**config.mk**
```make
export PLATFORM = ihp-sg13g2
export DESIGN_NAME = axis_reverser
export DESIGN_NICKNAME = d
export VERILOG_FILES = /design/src/rtl/axis_reverser_pkg.sv /design/src/rtl/axis_skid_reg.sv /design/src/rtl/axis_reverser.sv
export SDC_FILE = /design/constraint.sdc
export NUM_CORES = 2
export LEC_CHECK = 0
export CORE_ASPECT_RATIO = 0.9
export CORE_MARGIN = 17
export CORE_UTILIZATION = 35
export DETAILED_ROUTE_END_ITERATION = 12
export DONT_BUFFER_PORTS = 1
export PLACE_DENSITY = 0.48
export REMOVE_ABC_BUFFERS = 1
export SYNTH_ARGS = -nofsm -noshare
export SYNTH_HDL_FRONTEND = slang
export SYNTH_SLANG_ARGS = --single-unit
```
**constraint.sdc**
```tcl
create_clock -name clk -period 1.55 [get_ports clk]
set_input_delay 0.0775 -clock clk [delete_from_list [all_inputs] [get_ports clk]]
set_output_delay 0.0775 -clock clk [all_outputs]
set_load 0.1 [all_outputs]
```
**src/rtl/axis_reverser_pkg.sv**
```systemverilog
// Shared constants and types for the AXI-Stream bit/byte reordering stage.
package axis_reverser_pkg;

    localparam logic [1:0] MODE_PASS      = 2'd0;
    localparam logic [1:0] MODE_BITREV    = 2'd1;
    localparam logic [1:0] MODE_BYTESWAP  = 2'd2;
    localparam logic [1:0] MODE_BITINBYTE = 2'd3;

    typedef enum logic {
        IDLE,
        IN_PKT
    } pkt_state_t;

endpackage

```
**src/rtl/axis_skid_reg.sv**
```systemverilog
// Two-entry registered skid buffer: output register plus one skid register,
// with a registered ready that drops only while the skid entry is occupied.
module axis_skid_reg #(
    parameter int WIDTH = 8
) (
    input  logic             clk,
    input  logic             rst,
    input  logic             i_valid,
    output logic             o_ready,
    input  logic [WIDTH-1:0] i_data,
    output logic             o_valid,
    input  logic             i_ready,
    output logic [WIDTH-1:0] o_data
);

    logic             r_outValid;
    logic             r_skidValid;
    logic             r_ready;
    logic [WIDTH-1:0] r_outData;
    logic [WIDTH-1:0] r_skidData;

    logic w_inFire;
    logic w_outOpen;
    logic w_outValidNext;
    logic w_skidValidNext;

    // The output register can take a new word when empty or being drained;
    // the skid entry is only ever filled while ready is high, so both never compete.
    assign w_inFire        = i_valid & r_ready;
    assign w_outOpen       = !r_outValid | i_ready;
    assign w_outValidNext  = w_outOpen ? (r_skidValid | w_inFire) : 1'b1;
    assign w_skidValidNext = r_skidValid ? !w_outOpen : (w_inFire & !w_outOpen);

    always_ff @(posedge clk or posedge rst) begin
        if (rst) begin
            r_outValid  <= 1'b0;
            r_skidValid <= 1'b0;
            r_ready     <= 1'b0;
        end else begin
            r_outValid  <= w_outValidNext;
            r_skidValid <= w_skidValidNext;
            r_ready     <= !w_skidValidNext;
        end
    end

    always_ff @(posedge clk) begin
        if (w_outOpen) begin
            if (r_skidValid) begin
                r_outData <= r_skidData;
            end else if (w_inFire) begin
                r_outData <= i_data;
            end
        end else if (w_inFire) begin
            r_skidData <= i_data;
        end
    end

    assign o_ready = r_ready;
    assign o_valid = r_outValid;
    assign o_data  = r_outData;

endmodule

```
**src/rtl/axis_reverser.sv**
```systemverilog
// AXI-Stream reordering stage: per-packet selectable bit/byte transform applied
// ahead of a registered skid buffer, plus a completed-packet counter.
module axis_reverser
    import axis_reverser_pkg::*;
#(
    parameter int DATA_WIDTH = 512,
    parameter int KEEP_WIDTH = DATA_WIDTH / 8,
    parameter int USER_WIDTH = 1,
    parameter int CNT_WIDTH  = 16
) (
    input  logic                  clk,
    input  logic                  rst,
    input  logic [1:0]            cfg_mode,
    input  logic [DATA_WIDTH-1:0] s_axis_tdata,
    input  logic [KEEP_WIDTH-1:0] s_axis_tkeep,
    input  logic [USER_WIDTH-1:0] s_axis_tuser,
    input  logic                  s_axis_tlast,
    input  logic                  s_axis_tvalid,
    output logic                  s_axis_tready,
    output logic [DATA_WIDTH-1:0] m_axis_tdata,
    output logic [KEEP_WIDTH-1:0] m_axis_tkeep,
    output logic [USER_WIDTH-1:0] m_axis_tuser,
    output logic                  m_axis_tlast,
    output logic                  m_axis_tvalid,
    input  logic                  m_axis_tready,
    output logic [1:0]            stat_mode,
    output logic [CNT_WIDTH-1:0]  stat_pkt_count
);

    localparam int WORD_W = DATA_WIDTH + KEEP_WIDTH + USER_WIDTH + 1;

    pkt_state_t r_state;
    pkt_state_t w_stateNext;
    logic [1:0] r_mode;
    logic [1:0] w_mode;
    logic       w_accept;
    logic       w_ready;

    logic [DATA_WIDTH-1:0] w_data;
    logic [KEEP_WIDTH-1:0] w_keep;
    logic [WORD_W-1:0]     w_inWord;
    logic [WORD_W-1:0]     w_outWord;
    logic [CNT_WIDTH-1:0]  r_pktCount;

    assign w_accept = s_axis_tvalid & w_ready;

    // A first beat uses cfg_mode live; later beats of the packet use the latched copy.
    always_comb begin
        w_stateNext = r_state;
        w_mode      = r_mode;
        case (r_state)
            IDLE: begin
                w_mode = cfg_mode;
                if (w_accept && !s_axis_tlast) begin
                    w_stateNext = IN_PKT;
                end
            end
            IN_PKT: begin
                if (w_accept && s_axis_tlast) begin
                    w_stateNext = IDLE;
                end
            end
            default: w_stateNext = IDLE;
        endcase
    end

    always_ff @(posedge clk or posedge rst) begin
        if (rst) begin
            r_state <= IDLE;
            r_mode  <= MODE_PASS;
        end else begin
            r_state <= w_stateNext;
            if (r_state == IDLE && w_accept) begin
                r_mode <= cfg_mode;
            end
        end
    end

    always_comb begin
        w_data = s_axis_tdata;
        w_keep = s_axis_tkeep;
        case (w_mode)
            MODE_BITREV: begin
                for (int b = 0; b < DATA_WIDTH; b++) begin
                    w_data[b] = s_axis_tdata[DATA_WIDTH-1-b];
                end
                for (int k = 0; k < KEEP_WIDTH; k++) begin
                    w_keep[k] = s_axis_tkeep[KEEP_WIDTH-1-k];
                end
            end
            MODE_BYTESWAP: begin
                for (int k = 0; k < KEEP_WIDTH; k++) begin
                    w_data[8*k +: 8] = s_axis_tdata[8*(KEEP_WIDTH-1-k) +: 8];
                    w_keep[k]        = s_axis_tkeep[KEEP_WIDTH-1-k];
                end
            end
            MODE_BITINBYTE: begin
                for (int k = 0; k < KEEP_WIDTH; k++) begin
                    for (int b = 0; b < 8; b++) begin
                        w_data[8*k+b] = s_axis_tdata[8*k+7-b];
                    end
                end
            end
            default: begin
            end
        endcase
    end

    assign w_inWord = {w_data, w_keep, s_axis_tuser, s_axis_tlast};

    axis_skid_reg #(
        .WIDTH(WORD_W)
    ) u_skid (
        .clk     (clk),
        .rst     (rst),
        .i_valid (s_axis_tvalid),
        .o_ready (w_ready),
        .i_data  (w_inWord),
        .o_valid (m_axis_tvalid),
        .i_ready (m_axis_tready),
        .o_data  (w_outWord)
    );

    always_ff @(posedge clk or posedge rst) begin
        if (rst) begin
            r_pktCount <= '0;
        end else if (m_axis_tvalid && m_axis_tready && m_axis_tlast) begin
            r_pktCount <= r_pktCount + CNT_WIDTH'(1);
        end
    end

    assign {m_axis_tdata, m_axis_tkeep, m_axis_tuser, m_axis_tlast} = w_outWord;
    assign s_axis_tready  = w_ready;
    assign stat_mode      = r_mode;
    assign stat_pkt_count = r_pktCount;

endmodule

```
==> reports/qor.csv <==
stage,metric,value,unit
outcome,status,"finished, violations left",
outcome,violated checks,fanout limit,
floorplan,well tap count,0,
clock_network,CTS tree,done,
placement,placement-stage cell area,132000,um^2
logic_synthesis,Synth Flop Type,dfrbpq_1,
cells_and_area,Nets,8667,
clock_network,clock sinks,1178,
job,max-cap violation count,0,
power,pwr dens,931,nW/um^2
detailed_routing,routed via count,48100,
cells_and_area,Layout Cells excl Fill,8096,
worst_setup_path,arrival time worst endpoint,1.75,ns
clock_network,CTS Buf Count,197,
clock_network,CTS Root Buffer Type,buf_16,
logic_synthesis,synth unique cells,28,
timing,Hold Fails Final Rpt,0,
timing,Setup TNS Final,0,ns
global_route,Total GRT Usage,9.73,%
logic_synthesis,Synth top area share,49.2,%
clock_network,Worst-path clk slew,0.02,ns
clock_network,H-tree depth,5,
floorplan,I/O pins,1182,
detailed_routing,initial drt markers,2243,
detailed_routing,Metal3 WL,145000,um
timing,pins over their fanout limit,1,
floorplan,die area,376000,um^2
timing,final period utilization,92.9,%
detailed_routing,Post-Route WL,295000,um
cells_and_area,Layout area overhead,29.0,%
placement,Final HPWL DP,238000,um
floorplan,initial core utilization,35.3,%
logic_synthesis,"top cells by count, synth","dfrbpq_1, mux2_1, inv_1",
logic_synthesis,Mapped Cells,5192,
global_route,antenna violations before repair,4,
power,Pwr Total,141,mW
timing,Slew Limit Headroom,76.8,%
min_path,min-delay worst type,input pin to register,
logic_synthesis,Synth area leader,dfrbpq_1,
timing,final-report setup violation count,0,
worst_setup_path,Critical Path RT,1.86,ns
timing,Final Max Slew Viols,0,
floorplan,Core ar.,332000,um^2
detailed_routing,Metal2 Wirelength,145000,um
global_route,largest net degree at the start of global routing,17,
cells_and_area,design area,151000,um^2
logic_synthesis,Synth area leaders,"dfrbpq_1, mux4_1, mux2_1",
detailed_routing,drt first pass iters,5,
global_route,vias in the first global route,51500,
timing,Worst Skew,0.0128,ns
worst_setup_path,CP Launch Type,register,
detailed_routing,DR WL/cell,36.5,um
power,Lkg Pwr,12500,nW
worst_setup_path,critical path type,register to register,
logic_synthesis,"Avg Cell Area, Syn",22.6,um^2
timing,fin crit period,1.44,ns
timing,FMAX,695,MHz
logic_synthesis,synthesized area,117000,um^2
worst_setup_path,r2r setup slk,0.11,ns
placement,post-placement cell count,7292,
detailed_routing,vias per cell,5.94,
logic_synthesis,top-count cell post-synth,dfrbpq_1,
worst_setup_path,Worst Setup End Kind,register,
floorplan,DIE HEIGHT,583,um
logic_synthesis,sequential share of the synthesized area,49.2,%
logic_synthesis,Synth Register Bits,1178,
floorplan,row count,144,
detailed_routing,antenna-violating nets left,0,
detailed_routing,DR DRC count,0,
clock_network,clock latency on the worst-skew pair,0.44,ns
placement,GP Congestion,0.592,
timing,worst slew pin tran,0.581,ns
floorplan,DIE WIDTH,644,um
global_route,first-pass GRT wire length,421000,um
placement,Port Buffers,0,
detailed_routing,Metal4 Wirelength,5030,um
global_route,GRT overflow,0,
worst_setup_path,critical-path maximum fanout,8,
cells_and_area,share of cells above drive strength 1,7.85,%
logic_synthesis,Yosys warnings,1,
clock_network,clock tree buffer depth,4,
power,maximum vdd drop,26000,uV
==> what timing repair did <==
| item | 4_1_cts | 5_1_grt |
|---|---|---|
| pin swaps | 0 | 1 |
| hold buffers | 587 | 0 |
| gates resized for setup | 5 | 38 |
| setup buffers | 2 | 4 |
| setup endpoints to repair | 146 | 216 |
| hold endpoints to repair | 1187 | 0 |
==> power by group <==
| group | total, mW | internal (mW) | switching [mW] |
|---|---|---|---|
| registers | 63.1 | 57.7 | 5.42 |
| logic | 48.0 | 16.2 | 31.8 |
| clock network | 29.8 | 19.7 | 10.1 |
==> state kept, by name (all words and copies together) (netlist names) <==
signal              flops
u_skid.o_valid          1
u_skid.r_skidValid      1
stat_mode               2
u_skid.o_ready          1
stat_pkt_count         16
u_skid.r_skidData     578
u_skid.o_data         578
r_state                 1
==> kinds of logic after synthesis <==
group / synth area share [%]
flops: 49.2
xor+xnor: 0.248
buf+inv: 8.60
compound gates: 9.93
mux: 26.7
other cells: 0.00619
simple gates: 5.34
==> metrics by stage <==
stage | hold WS [ns] | worst slack (ns) | util, %
2_1_floorplan | 0.160 | -32.31 | -
3_3_place_gp | 0.201 | -0.0654 | 39.8
3_5_place_dp | 0.193 | -0.207 | 39.8
4_1_cts | 0.0575 | 0.00403 | 45.5
5_1_grt | 0.0972 | -0.000139 | 45.6
6_report | 0.207 | 0.111 | 45.6
==> area by class of cell <==
type | instances | area (um^2)
diodes | 2 | 10.9
clock buffers | 210 | 9530
fillers | 18800 | 180000
inverters | 517 | 2810
multi-input cells | 3013 | 49500
flip-flops and latches | 1178 | 57700
tie cells | 1156 | 8390
repair buffers | 2020 | 23400
==> layer usage <==
layer	GRT usage [%]	part of all wire, %	up-vias
Metal5	0	0.012	-
Metal2	21.6	49	22500
Metal4	0.174	1.7	4
Metal3	17.5	49	542
Metal1	-	-	25100
==> final timing paths <==
check                      depth (start not counted)          startpoint                     to
max                                                6             r_state  u_skid.r_skidData[68]
min                                                6       m_axis_tready     u_skid.o_data[242]
max reg2reg                                        6             r_state  u_skid.r_skidData[68]
min reg2reg                                        1  stat_pkt_count[15]     stat_pkt_count[15]
max in group asynchronous                          3                 rst           stat_mode[1]
min in group asynchronous                          2                 rst     stat_pkt_count[14]
==> worst max-delay path, stage by stage (launching register included) <==
cell	delay [ns]
dfrbpq_2	0.19
mux2_2	0.22
buf_16	0.11
buf_8	0.09
buf_1	0.22
mux4_1	0.35
mux2_1	0.14
==> layout by cell type (no fill, tap or decap), types with 15 or more instances in the layout <==
cell type         n
inv_1           517
dlygate4sd3_1   587
a22oi_1         512
xnor2_1          15
a21o_1           64
tiehi          1156
buf_8           130
mux2_1          646
dfrbpq_1       1177
buf_1          1061
nand2b_2         47
o21ai_1          67
buf_4            65
a21oi_1         514
nand2_1          74
nand2b_1        467
nand3_1          68
mux4_1          512
buf_2           164
buf_16          223
No activity file was read; power rests on OpenSTA's default activity.
